===== src/rtl/simple_mem_responder_if.sv =====
// rtl/simple_mem_responder_if.sv - access bus between an initiator and simple_mem_responder
// Purpose : groups the request/response signals of the small memory responder.
// Signals : addr, wr_en, rd_en, wdata   - request, driven by the initiator (master)
//           rdata, rd_valid             - registered read response (slave)
//           wr_cnt, rd_cnt              - saturating access counters (slave)
interface simple_mem_responder_if #(
   parameter int ADDR_W = 2,
   parameter int DATA_W = 8,
   parameter int CNT_W  = 8
) ();
   logic [ADDR_W-1:0] addr;
   logic              wr_en;
   logic              rd_en;
   logic [DATA_W-1:0] wdata;
   logic [DATA_W-1:0] rdata;
   logic              rd_valid;
   logic [CNT_W-1:0]  wr_cnt;
   logic [CNT_W-1:0]  rd_cnt;

   modport master (
      output addr, wr_en, rd_en, wdata,
      input  rdata, rd_valid, wr_cnt, rd_cnt
   );

   modport slave (
      input  addr, wr_en, rd_en, wdata,
      output rdata, rd_valid, wr_cnt, rd_cnt
   );
endinterface


===== src/rtl/simple_mem_responder.sv =====
// rtl/simple_mem_responder.sv - small register-file memory with registered reads and access counters
// Purpose : 2**ADDR_W x DATA_W storage; writes take effect on the sampling edge, reads
//           return data one cycle later with a one-cycle rd_valid strobe; wr_cnt/rd_cnt
//           count accepted accesses and saturate at all-ones.
// Ports   : clk  - single clock, everything on posedge
//           rst  - synchronous active-low reset (0 = reset), clears storage, outputs, counters
//           bus  - simple_mem_responder_if.slave (addr/wr_en/rd_en/wdata in,
//                  rdata/rd_valid/wr_cnt/rd_cnt out)
// Config  : SIMPLE_MEM_RD_FWD_EN defined   -> a same-edge write+read returns the new wdata
//           SIMPLE_MEM_RD_FWD_EN undefined -> a same-edge write+read returns the old content
module simple_mem_responder #(
   parameter int ADDR_W = 2,
   parameter int DATA_W = 8,
   parameter int CNT_W  = 8
) (
   input logic                    clk,
   input logic                    rst,
   simple_mem_responder_if.slave  bus
);

   localparam int             DEPTH   = 1 << ADDR_W;
   localparam logic [CNT_W-1:0] CNT_MAX = {CNT_W{1'b1}};

   logic [DATA_W-1:0] mem_q [DEPTH];
   logic [DATA_W-1:0] mem_d [DEPTH];
   logic [DATA_W-1:0] rdata_q,    rdata_d;
   logic              rd_valid_q, rd_valid_d;
   logic [CNT_W-1:0]  wr_cnt_q,   wr_cnt_d;
   logic [CNT_W-1:0]  rd_cnt_q,   rd_cnt_d;

   always_comb begin
      mem_d      = mem_q;
      rdata_d    = rdata_q;     // rdata holds between reads
      rd_valid_d = 1'b0;
      wr_cnt_d   = wr_cnt_q;
      rd_cnt_d   = rd_cnt_q;

      if (bus.wr_en) begin
         mem_d[bus.addr] = bus.wdata;
         if (wr_cnt_q != CNT_MAX) begin
            wr_cnt_d = wr_cnt_q + 1'b1;
         end
      end

      if (bus.rd_en) begin
         rd_valid_d = 1'b1;
`ifdef SIMPLE_MEM_RD_FWD_EN
         // write-first: bypass the array so a colliding read sees the new data
         rdata_d = bus.wr_en ? bus.wdata : mem_q[bus.addr];
`else
         // read-first: the array value before this edge's write
         rdata_d = mem_q[bus.addr];
`endif
         if (rd_cnt_q != CNT_MAX) begin
            rd_cnt_d = rd_cnt_q + 1'b1;
         end
      end
   end

   // Reset wins over any access on the same edge, including dropping a pending read strobe.
   always_ff @(posedge clk) begin
      if (!rst) begin
         mem_q      <= '{default: '0};
         rdata_q    <= '0;
         rd_valid_q <= 1'b0;
         wr_cnt_q   <= '0;
         rd_cnt_q   <= '0;
      end else begin
         mem_q      <= mem_d;
         rdata_q    <= rdata_d;
         rd_valid_q <= rd_valid_d;
         wr_cnt_q   <= wr_cnt_d;
         rd_cnt_q   <= rd_cnt_d;
      end
   end

   assign bus.rdata    = rdata_q;
   assign bus.rd_valid = rd_valid_q;
   assign bus.wr_cnt   = wr_cnt_q;
   assign bus.rd_cnt   = rd_cnt_q;

endmodule


===== src/flat_wrapper.sv =====
// flat-port wrapper written by rule: the top's interface ports become plain ports
module simple_mem_responder_flat 
#(
   parameter int ADDR_W = 2,
   parameter int DATA_W = 8,
   parameter int CNT_W  = 8
)
  (clk, rst, bus_addr, bus_wr_en, bus_rd_en, bus_wdata, bus_rdata, bus_rd_valid, bus_wr_cnt, bus_rd_cnt);
  simple_mem_responder_if #(.ADDR_W(ADDR_W), .DATA_W(DATA_W), .CNT_W(CNT_W)) bus_i ();
  input logic clk;
  input logic rst;
  input wire logic [$bits(bus_i.addr)-1:0] bus_addr;
  input wire logic [$bits(bus_i.wr_en)-1:0] bus_wr_en;
  input wire logic [$bits(bus_i.rd_en)-1:0] bus_rd_en;
  input wire logic [$bits(bus_i.wdata)-1:0] bus_wdata;
  output wire logic [$bits(bus_i.rdata)-1:0] bus_rdata;
  output wire logic [$bits(bus_i.rd_valid)-1:0] bus_rd_valid;
  output wire logic [$bits(bus_i.wr_cnt)-1:0] bus_wr_cnt;
  output wire logic [$bits(bus_i.rd_cnt)-1:0] bus_rd_cnt;
  assign bus_i.addr = bus_addr;
  assign bus_i.wr_en = bus_wr_en;
  assign bus_i.rd_en = bus_rd_en;
  assign bus_i.wdata = bus_wdata;
  assign bus_rdata = bus_i.rdata;
  assign bus_rd_valid = bus_i.rd_valid;
  assign bus_wr_cnt = bus_i.wr_cnt;
  assign bus_rd_cnt = bus_i.rd_cnt;
  simple_mem_responder #(.ADDR_W(ADDR_W), .DATA_W(DATA_W), .CNT_W(CNT_W)) u_core (.clk(clk), .rst(rst), .bus(bus_i));
endmodule

===== config.mk =====
export PLATFORM = asap7
export DESIGN_NAME = simple_mem_responder_flat
export DESIGN_NICKNAME = d
export VERILOG_FILES = /design/src/rtl/simple_mem_responder_if.sv /design/src/rtl/simple_mem_responder.sv /design/src/flat_wrapper.sv
export SDC_FILE = /design/constraint.sdc
export NUM_CORES = 1
export LEC_CHECK = 0
export BUFFER_PORTS_ARGS = -buffer_cell BUFx2_ASAP7_75t_R
export CORE_AREA = 1 1 9.4 9.6
export CORNER = TC
export CTS_CLUSTER_SIZE = 16
export DETAILED_ROUTE_END_ITERATION = 8
export DIE_AREA = 0 0 10.4 10.6
export PLACE_DENSITY_LB_ADDON = 0.3
export SETUP_SLACK_MARGIN = 10.0
export SLEW_MARGIN = 20
export SYNTH_ARGS = -nofsm -noshare
export SYNTH_HDL_FRONTEND = slang
export SYNTH_SLANG_ARGS = --single-unit

===== constraint.sdc =====
# times in ps, capacitances in fF
create_clock -name clk -period 510 [get_ports clk]
set_clock_uncertainty 5 [all_clocks]
set_input_delay 25.5 -clock clk [delete_from_list [all_inputs] [get_ports clk]]
set_output_delay 25.5 -clock clk [all_outputs]
set_load 1 [all_outputs]

==> results.tsv, run 1 <==
stage	metric	value	unit
status	outcome	finished clean	
critical_path	crit_type	reg2reg	
logic_synthesis	synthTopCellsByCount	OA211x2 (66), DFFHQNx1 (57), NAND2x1 (52)	
die	start_util	0.544	
drt	drt-vias-per-instance	6.55	
timing	post-route-period-util	0.452	
drt	num_vias	2618	
critical_path	ff2ff_path_depth	4	
grt	gr-total-overflow	0	
job	cap_violations	0	
power_and_ir_drop	p_leak	36.1	nW
drt	ant_nets	0	
critical_path	critPathTopFamily	flip-flops	
drt	drc	0	
drt	wl_m2	266	um
grt	grt_pass1_vias	2459	
logic_synthesis	synth_top_cell_by_area	DFFHQNx1	
logic_synthesis	synth_most_common_cell	OA211x2	
grt	gr-usage-all-layers	0.0732	
power_and_ir_drop	vdd_drop_max	1360	uV
logic_synthesis	syn_nets	309	
place	port_buffers	38	
critical_path	cp.required	553	ps
logic_synthesis	synth_ff_type	DFFHQNx1	
timing	final.setup.tns	0	ps
drt	routedWlPerCell	1.56	um
logic_synthesis	async_reset_ff_frac	0	
logic_synthesis	synth.distinct_cells	21	
die	io_pins	39	
timing	drv_slew	0	
logic_synthesis	seq_area_frac_synth	0.436	
drt	firstDrtPassIters	4	
critical_path	crit_top_cell	OA211x2	
drt	wl_m4	41	um
place	gp_congestion	0.555	
timing	period_minus_slack	231	ps
die	num_rows	31	
clock_network	cts_sinks	57	
die	die-area	110	sq um
drt	wl	625	um
clock_network	path_clk_slew	30	ps
critical_path	path_cells	OR5x1, OA211x2, INVx1, OA211x2	
clock_network	clock_latency	61	ps
logic_synthesis	synth_warnings	1	
timing	max-slew-margin-rel	0.485	
critical_path	path_max_fanout	6	
timing	finalHoldViolCount	0	
hold_path	hold_class	in2reg	
critical_path	critPathLaunchType	flip-flop	
die	fp.dieW	10.4	um
clock_network	h-tree-depth	3	
die	core_area	70.1	sq um
logic_synthesis	synth_area	38.1	sq um
clock_network	ctsRootBufferMaster	BUFx2	
clock_network	numCtsBuffers	9	
drt	dr_wl_m3	290	um
clock_network	cts_resized	0	
clock_network	cts_tree	done	
critical_path	end_kind	flip-flop	
logic_synthesis	syn-instance-count	295	
logic_synthesis	ys_ff_latch	57	
finish	area_growth_syn_to_layout	12.1	%
timing	setup_viol	0	
logic_synthesis	yosysTopAreaCellShare	0.436	
critical_path	worst-path-buf-inv	1	
logic_synthesis	avgSynthCellArea	0.129	sq um
critical_path	crit_path_top_delay_cell	DFFHQNx1	
critical_path	cp_slowest_stage_delay	76	ps
finish	nNetsFinal	347	
die	die_h	10.6	um
critical_path	cp.depth	4	
drt	top_layer_used	M5	
finish	utilization	0.610	
grt	grt_max_degree	57	
critical_path	cp.arrival	273	ps
timing	worstMarginPinSlew	165	ps
finish	drive_gt1_frac	0.399	
finish	antenna_cells	0	
clock_network	clockBufferDepth	2	
hold_path	holdPathStages	3	
power_and_ir_drop	p_per_area	6200	nW/um^2
logic_synthesis	synth.area.top_cells	DFFHQNx1 (44%), OA211x2 (20%), NAND2x1 (12%), INVx1 (5.5%), OR3x1 (4.4%)	
drt	drt_iter0_drc	86	
timing	rsz0062_at_grt	false	
place	dpl.hpwl	417	um
timing	fmax	4340	MHz
grt	grt_pass1_wl	1040	um
==> final timing paths <==
check | startpoint | end | slack [ps]
setup / recovery | u_core.bus.rd_cnt[1] | u_core.bus.rd_cnt[0] | 279
hold / removal | bus_wr_en | u_core.bus.wr_cnt[0] | 8
setup reg to reg | u_core.bus.rd_cnt[1] | u_core.bus.rd_cnt[0] | 279
hold reg to reg | u_core.bus.rd_cnt[7] | u_core.bus.rd_cnt[7] | 60
==> repair_timing <==
action / in CTS / in global routing
setup buffers: 0 / 0
endpoints found under the hold margin: 34 / 0
hold buffers: 10 / 0
==> final cells by class <==
type	count	area, sq um
inverters	49	2.16
repair buffers	48	3.50
clock inverters	1	0.0729
multi-input cells	168	17.2
flip-flops and latches	57	16.6
fillers	399	27.3
clock buffers	15	1.36
well taps	62	1.81
==> registers in the layout, summed over array words and instances, names as in the netlist <==
register,flops
u_core.bus.rd_cnt,8
u_core.bus.rdata,8
u_core.bus.rd_valid,1
u_core.bus.wr_cnt,8
u_core.mem_q,32
==> metal layers <==
layer | global-route usage | up-vias
M5 | 0.0362 | 0
M3 | 0.137 | 120
M2 | 0.164 | 1391
M1 | - | 1076
M7 | 0 | -
M6 | 0 | 0
M4 | 0.0225 | 31
==> cells in the final DEF, fill, tap and decap left out, types with 4 or more instances in the layout <==
cell,count
NOR2x1,6
INVx1,48
BUFx2,59
DFFHQNx1,57
OAI21x1,4
OR3x1,19
OA211x2,66
OR4x1,5
NAND2x1,52
==> where the power goes <==
group | switching, mW | total [mW] | leakage [nW] | internal (mW)
Clock | 0.0471 | 0.0880 | 1.54 | 0.0409
Sequential | 0.00475 | 0.144 | 12.7 | 0.139
Combinational | 0.0157 | 0.0334 | 21.9 | 0.0177
Total | 0.0675 | 0.265 | 36.1 | 0.198
==> cell families (layout without fill, tap and decap cells) <==
family,after synthesis,count (layout),share of synthesized area
AND/OR/NAND/NOR,91,91,0.213
AO/OA/AOI/OAI,75,75,0.230
buffers and inverters,70,113,0.112
flip-flops,57,57,0.436
XOR/XNOR,2,2,0.00918
==> worst reg2reg max path, delay by kind of cell, from the launching register on <==
family,cells,stage delay (ps)
DFF,1,76
AOI/OAI and AO/OA,2,66
and+or+nand+nor,1,60
buffers and inverters,1,11
==> through the flow <==
stage	std cells	cell area, sq um	setup slack (ps)	hold WS [ps]	total power [mW]
floorplan	295	38.1	290	39.6	0.177
global placement	374	40.6	226	60.1	0.181
detailed placement	374	40.6	221	60.4	0.182
CTS	400	42.7	281	6.72	0.266
global route	400	42.7	275	3.40	0.272
finish	400	42.7	279	7.61	0.265
Note: power is estimated with default switching activity, not from simulation.
==> inputs of run 2 (changes only) <==
- clock period: 510 -> 215 ps (I/O delays scaled with it)
==> run 2 against run 1 <==
Worst hold slack improved by 0.29 ps. Via count increased by 8.6%. Die area is the same. Combinational power rose to 2.8 times the previous value. Register-to-register slack got worse by 270 ps. Sequential power up 140%. Clock-buffer cell count stayed put. Final cell count increased by 14%. Core utilization grew 8.2 points.
==> results.tsv, run 2 (synthesis results as in run 1) <==
stage	metric	value	unit	change
power_and_ir_drop	p_leak	46.8	nW	was 36.1 nW
drt	wl_m2	292	um	was 266 um
finish	drive_gt1_frac	0.494		was 0.399
drt	num_vias	2843		was 2618
clock_network	cts_tree	done		unchanged
finish	mostFrequentLayoutCell	BUFx2		was OA211x2
hold_path	hold_class	in2reg		unchanged
finish	antenna_cells	0		unchanged
finish	design_area	48.5	sq um	was 42.7 sq um
finish	layout_common_cells	BUFx2 (69), OA211x2 (66), DFFHQNx1 (57), NAND2x1 (52), INVx1 (44)		was OA211x2 (66), BUFx2 (59), DFFHQNx1 (57), NAND2x1 (52), INVx1 (48)
grt	grt_max_degree	23		was 57
timing	setup_viol	0		unchanged
drt	wl	680	um	was 625 um
clock_network	path_clk_slew	33	ps	was 30 ps
timing	period_minus_slack	209	ps	was 231 ps
job	cap_violations	0		unchanged
die	num_rows	31		unchanged
drt	drc	0		unchanged
timing	rsz0062_at_grt	true		was false
place	pre_cts_ws	4.13	ps	was 221 ps
die	die_h	10.6	um	unchanged
die	io_pins	39		unchanged
place	placed_area	43.2	sq um	was 40.6 sq um
timing	final.setup.tns	0	ps	unchanged
drt	ant_nets	0		unchanged
place	dp.cells	400		was 374
die	core_area	70.1	sq um	unchanged
finish	area_growth_syn_to_layout	27.3	%	was 12.1%
critical_path	end_kind	flip-flop		unchanged
critical_path	critPathLaunchType	flip-flop		unchanged
drt	drt-vias-per-instance	6.25		was 6.55
timing	finalHoldViolCount	0		unchanged
die	fp.dieW	10.4	um	unchanged
finish	largest_reg_flops	32		unchanged
drt	dr_wl_m3	314	um	was 290 um
clock_network	ctsRootBufferMaster	BUFx2		unchanged
place	dpl.hpwl	443	um	was 417 um
drt	wl_m4	44	um	was 41 um
power_and_ir_drop	vdd_drop_max	4570	uV	was 1360 uV
timing	fmax	4800	MHz	was 4340 MHz
grt	gr-usage-all-layers	0.0792		was 0.0732
finish	regMostFlops	u_core.mem_q		unchanged
timing	layout_setup_ws	6.49	ps	was 279 ps
die	die-area	110	sq um	unchanged
timing	worstMarginPinSlew	65.5	ps	was 165 ps
critical_path	crit_path_top_delay_cell	OR5x1		was DFFHQNx1
critical_path	crit_type	reg2reg		unchanged
power_and_ir_drop	p_per_area	15300	nW/um^2	was 6200 nW/um^2
clock_network	h-tree-depth	3		unchanged
die	start_util	0.544		unchanged
timing	post-route-period-util	0.970		was 0.452
finish	nNetsFinal	402		was 347
timing	drv_slew	0		unchanged
critical_path	cp_slowest_stage_delay	70	ps	was 76 ps
grt	grt_pass1_wl	1120	um	was 1040 um
drt	firstDrtPassIters	3		was 4
critical_path	path_cells	OR5x1, OR3x1, AOI221x1		was OR5x1, OA211x2, INVx1, OA211x2
drt	drt_iter0_drc	35		was 86
critical_path	cp.required	258	ps	was 553 ps
grt	gr-total-overflow	0		unchanged
place	port_buffers	38		unchanged
clock_network	numCtsBuffers	9		unchanged
finish	utilization	0.693		was 0.610
grt	grt_pass1_vias	2688		was 2459
status	outcome	finished clean		unchanged
critical_path	cp.arrival	251	ps	was 273 ps
finish	final_cell_count_no_fill	455		was 400
critical_path	path_max_fanout	5		was 6
clock_network	cts_sinks	57		unchanged
timing	max-slew-margin-rel	0.795		was 0.485
clock_network	clock_latency	63	ps	was 61 ps
drt	routedWlPerCell	1.49	um	was 1.56 um
clock_network	clockBufferDepth	2		unchanged
place	gp_congestion	0.535		was 0.555
==> run 2: changes by cell type in the layout (fill, tap and decap cells not counted), sizes merged <==
cell  delta
BUF     +55
==> run 2: critical path: cells and delay by family, from the launching register on <==
kind	cells	cell delay [ps]
AOI/OAI and AO/OA	1	15
DFF	1	65
and+or+nand+nor	2	107
==> run 2: cell type report <==
type                            count  area, sq um
Clock buffer                       15         2.13
Clock inverter                      1       0.0729
Fill cell                         367         21.5
Inverter                           49         2.22
Multi-Input combinational cell    168         17.2
Sequential cell                    57         16.6
Tap cell                           62         1.81
Timing Repair Buffer              103         8.44
==> run 2: power breakdown <==
part	switching, mW	leakage, nW	internal, mW
logic	0.0418	31.1	0.0531
clock network	0.122	2.94	0.187
registers	0.0102	12.7	0.330
total	0.174	46.8	0.570
==> run 2: path summary, 6_finish.rpt <==
| check | start | end | slack, ps | cells after the start |
|---|---|---|---|---|
| hold / removal | bus_wdata[6] | u_core.mem_q[6] | 8 | 4 |
| hold reg to reg | u_core.bus.rdata[4] | u_core.bus.rdata[4] | 69 | 2 |
| setup / recovery | u_core.bus.wr_cnt[2] | u_core.bus.wr_cnt[6] | 6 | 3 |
| setup reg to reg | u_core.bus.wr_cnt[2] | u_core.bus.wr_cnt[6] | 6 | 3 |
==> run 2: through the flow <==
| stage | hold slack (ps) | total power [mW] |
|---|---|---|
| 5_1_grt | 2.31 | 0.761 |
| 6_report | 7.90 | 0.744 |
| 3_5_place_dp | 45.9 | 0.438 |
| 4_1_cts | 5.32 | 0.742 |
| 3_3_place_gp | 45.6 | 0.438 |
| 2_1_floorplan | 24.9 | 0.419 |
==> run 2: timing repair <==
item / 4_1_cts / 5_1_grt
resized for setup: 0 / 5
endpoints found under the hold margin: 47 / 0
pin swaps: 2 / 7
cloned: 0 / 0
hold buffers: 22 / 0
setup endpoints to repair: 8 / 16
setup buffers: 8 / 9
==> run 2: layer usage <==
metal  up-vias  GRT usage  share of wire
M1        1184          -              -
M2        1489      0.178           0.43
M3         129      0.147           0.46
M4          41     0.0239          0.065
M5           0     0.0408          0.041
M6           0          0              0
M7           -          0              0
==> inputs of run 3 (changes only) <==
--- a/config.mk
+++ b/config.mk
@@ -15,3 +15,3 @@
 export SETUP_SLACK_MARGIN = 10.0
-export SLEW_MARGIN = 20
+export SLEW_MARGIN = 30
 export SYNTH_ARGS = -nofsm -noshare
==> constraint.sdc (replaced) <==
# times in ps, capacitances in fF
create_clock -name clk -period 215 [get_ports clk]
set_clock_uncertainty 5 [all_clocks]
set_input_delay 21.5 -clock clk [delete_from_list [all_inputs] [get_ports clk]]
set_output_delay 21.5 -clock clk [all_outputs]
set_load 1 [all_outputs]
==> run 3 against run 2 <==
Sequential power barely moved. Clock power decreased by 5%. First-iteration DRC count up 120%. Core utilization fell by 0.37 points. Register-to-register slack is essentially flat. Wire length rose by 1.8%. Final cell count decreased by 1.8%. Final area decreased by 0.54%. Fmax decreased by 0.67%. Highest routed layer unchanged.
==> results.tsv, run 3 (synthesis results as in run 1) <==
stage	metric	value	unit	change
timing	fmax	4760	MHz	was 4800 MHz
place	port_buffers	38		unchanged
drt	wl_m2	268	um	was 292 um
clock_network	clock_latency	62	ps	was 63 ps
drt	drt-vias-per-instance	6.40		was 6.25
drt	routedWlPerCell	1.55	um	was 1.49 um
critical_path	cp.arrival	254	ps	was 251 ps
clock_network	ctsRootBufferMaster	BUFx2		unchanged
die	die_h	10.6	um	unchanged
finish	utilization	0.689		was 0.693
die	io_pins	39		unchanged
critical_path	path_cells	OR5x1, OA211x2, XNOR2x1, AND2x2		was OR5x1, OR3x1, AOI221x1
clock_network	cts_tree	done		unchanged
grt	grt_pass1_wl	1110	um	was 1120 um
timing	finalHoldViolCount	0		unchanged
clock_network	cts_sinks	57		unchanged
timing	hold_ws	3.36	ps	was 7.90 ps
critical_path	path_max_fanout	5		unchanged
timing	setup_viol	0		unchanged
timing	worstMarginPinSlew	69.4	ps	was 65.5 ps
clock_network	numCtsBuffers	9		unchanged
die	fp.dieW	10.4	um	unchanged
finish	nNetsFinal	394		was 402
drt	firstDrtPassIters	4		was 3
power_and_ir_drop	p_per_area	15100	nW/um^2	was 15300 nW/um^2
grt	gr-usage-all-layers	0.0775		was 0.0792
drt	dr_wl_m3	328	um	was 314 um
drt	drt_iter0_drc	78		was 35
clock_network	clockBufferDepth	2		unchanged
critical_path	end_kind	flip-flop		unchanged
timing	rsz0062_at_grt	true		unchanged
power_and_ir_drop	finalPower	0.728	mW	was 0.744 mW
drt	drc	0		unchanged
grt	grt_pass1_vias	2609		was 2688
hold_path	hold_class	in2reg		unchanged
clock_network	path_clk_slew	32	ps	was 33 ps
finish	layout_common_cells	OA211x2 (66), DFFHQNx1 (57), NAND2x1 (52), BUFx2 (50), BUFx3 (46)		was BUFx2 (69), OA211x2 (66), DFFHQNx1 (57), NAND2x1 (52), INVx1 (44)
timing	drv_slew	0		unchanged
status	outcome	finished clean		unchanged
place	pre_cts_ws	2.11	ps	was 4.13 ps
critical_path	crit_type	reg2reg		unchanged
drt	num_vias	2860		was 2843
drt	wl_m4	66	um	was 44 um
finish	final_cell_count_no_fill	447		was 455
finish	regMostFlops	u_core.mem_q		unchanged
drt	wl	692	um	was 680 um
critical_path	cp.required	260	ps	was 258 ps
die	die-area	110	sq um	unchanged
timing	layout_setup_ws	5.08	ps	was 6.49 ps
die	num_rows	31		unchanged
finish	largest_reg_flops	32		unchanged
grt	grt_max_degree	23		unchanged
finish	antenna_cells	0		unchanged
power_and_ir_drop	p_leak	47.6	nW	was 46.8 nW
place	gp_congestion	0.530		was 0.535
clock_network	h-tree-depth	3		unchanged
critical_path	cp_slowest_stage_delay	69	ps	was 70 ps
timing	period_minus_slack	210	ps	was 209 ps
die	core_area	70.1	sq um	unchanged
job	cap_violations	0		unchanged
finish	mostFrequentLayoutCell	OA211x2		was BUFx2
place	dpl.hpwl	443	um	about the same
finish	drive_gt1_frac	0.501		was 0.494
power_and_ir_drop	vdd_drop_max	5520	uV	was 4570 uV
grt	gr-total-overflow	0		unchanged
critical_path	critPathLaunchType	flip-flop		unchanged
die	start_util	0.544		unchanged
timing	max-slew-margin-rel	0.783		was 0.795
place	dp.cells	399		was 400
timing	post-route-period-util	0.976		was 0.970
drt	ant_nets	0		unchanged
critical_path	crit_path_top_delay_cell	DFFHQNx1		was OR5x1
finish	area_growth_syn_to_layout	26.6	%	was 27.3%
## run 3: changes by cell type in the layout (fill, tap and decap cells not counted), sizes merged
cell / before / now
BUF: 118 / 110
## run 3: area by class of cell
| class | count | area (sq um) |
|---|---|---|
| inverters | 49 | 2.32 |
| clock buffers | 15 | 2.03 |
| fillers | 358 | 21.8 |
| flip-flops and latches | 57 | 16.6 |
| clock inverters | 1 | 0.0729 |
| multi-input cells | 168 | 17.2 |
| repair buffers | 95 | 8.18 |
| well taps | 62 | 1.81 |
## run 3: stage by stage
step	setup TNS (ps)	cell area [sq um]
floorplan	-3.51	38.1
global placement	0	43.2
detailed placement	0	43.2
CTS	0	47.1
global route	-0.522	48.3
finish	0	48.3
## run 3: worst paths after layout
| path | slack [ps] | to | cells past startpoint | from |
|---|---|---|---|---|
| worst max register to register | 5 | u_core.bus.rd_cnt[1] | 4 | u_core.bus.rd_cnt[0] |
| worst max-delay path | 5 | u_core.bus.rd_cnt[1] | 4 | u_core.bus.rd_cnt[0] |
| worst min register to register | 65 | u_core.bus.rd_cnt[7] | 2 | u_core.bus.rd_cnt[7] |
| worst min-delay path | 3 | u_core.mem_q[9] | 3 | bus_wdata[1] |
## run 3: layer usage
| layer | vias to the layer above | global-route usage | share of wire |
|---|---|---|---|
| M7 | - | 0 | 0 |
| M1 | 1168 | - | - |
| M6 | 0 | 0 | 0 |
| M5 | 0 | 0.0358 | 0.042 |
| M2 | 1497 | 0.179 | 0.39 |
| M4 | 33 | 0.0250 | 0.095 |
| M3 | 162 | 0.141 | 0.47 |
## run 3: timing repair
action	CTS	global route
resized for setup	7	14
gates cloned	0	0
setup endpoints to repair	15	22
pin swaps	5	7
setup buffers	11	8
hold buffers	9	4
hold endpoints to repair	33	13
## run 3: report_power, final
group	internal (mW)	total (mW)	leakage, nW	switching (mW)
Sequential	0.330	0.340	12.7	0.0104
Clock	0.175	0.295	2.77	0.120
Combinational	0.0513	0.0925	32.2	0.0411
## run 3: worst max-delay path: cells and delay by family (launching register included)
family                    cells  cell delay [ps]
and+or+nand+nor               2               71
DFF                           1               69
AOI/OAI and AO/OA             1               39
xor gates and xnor gates      1               13
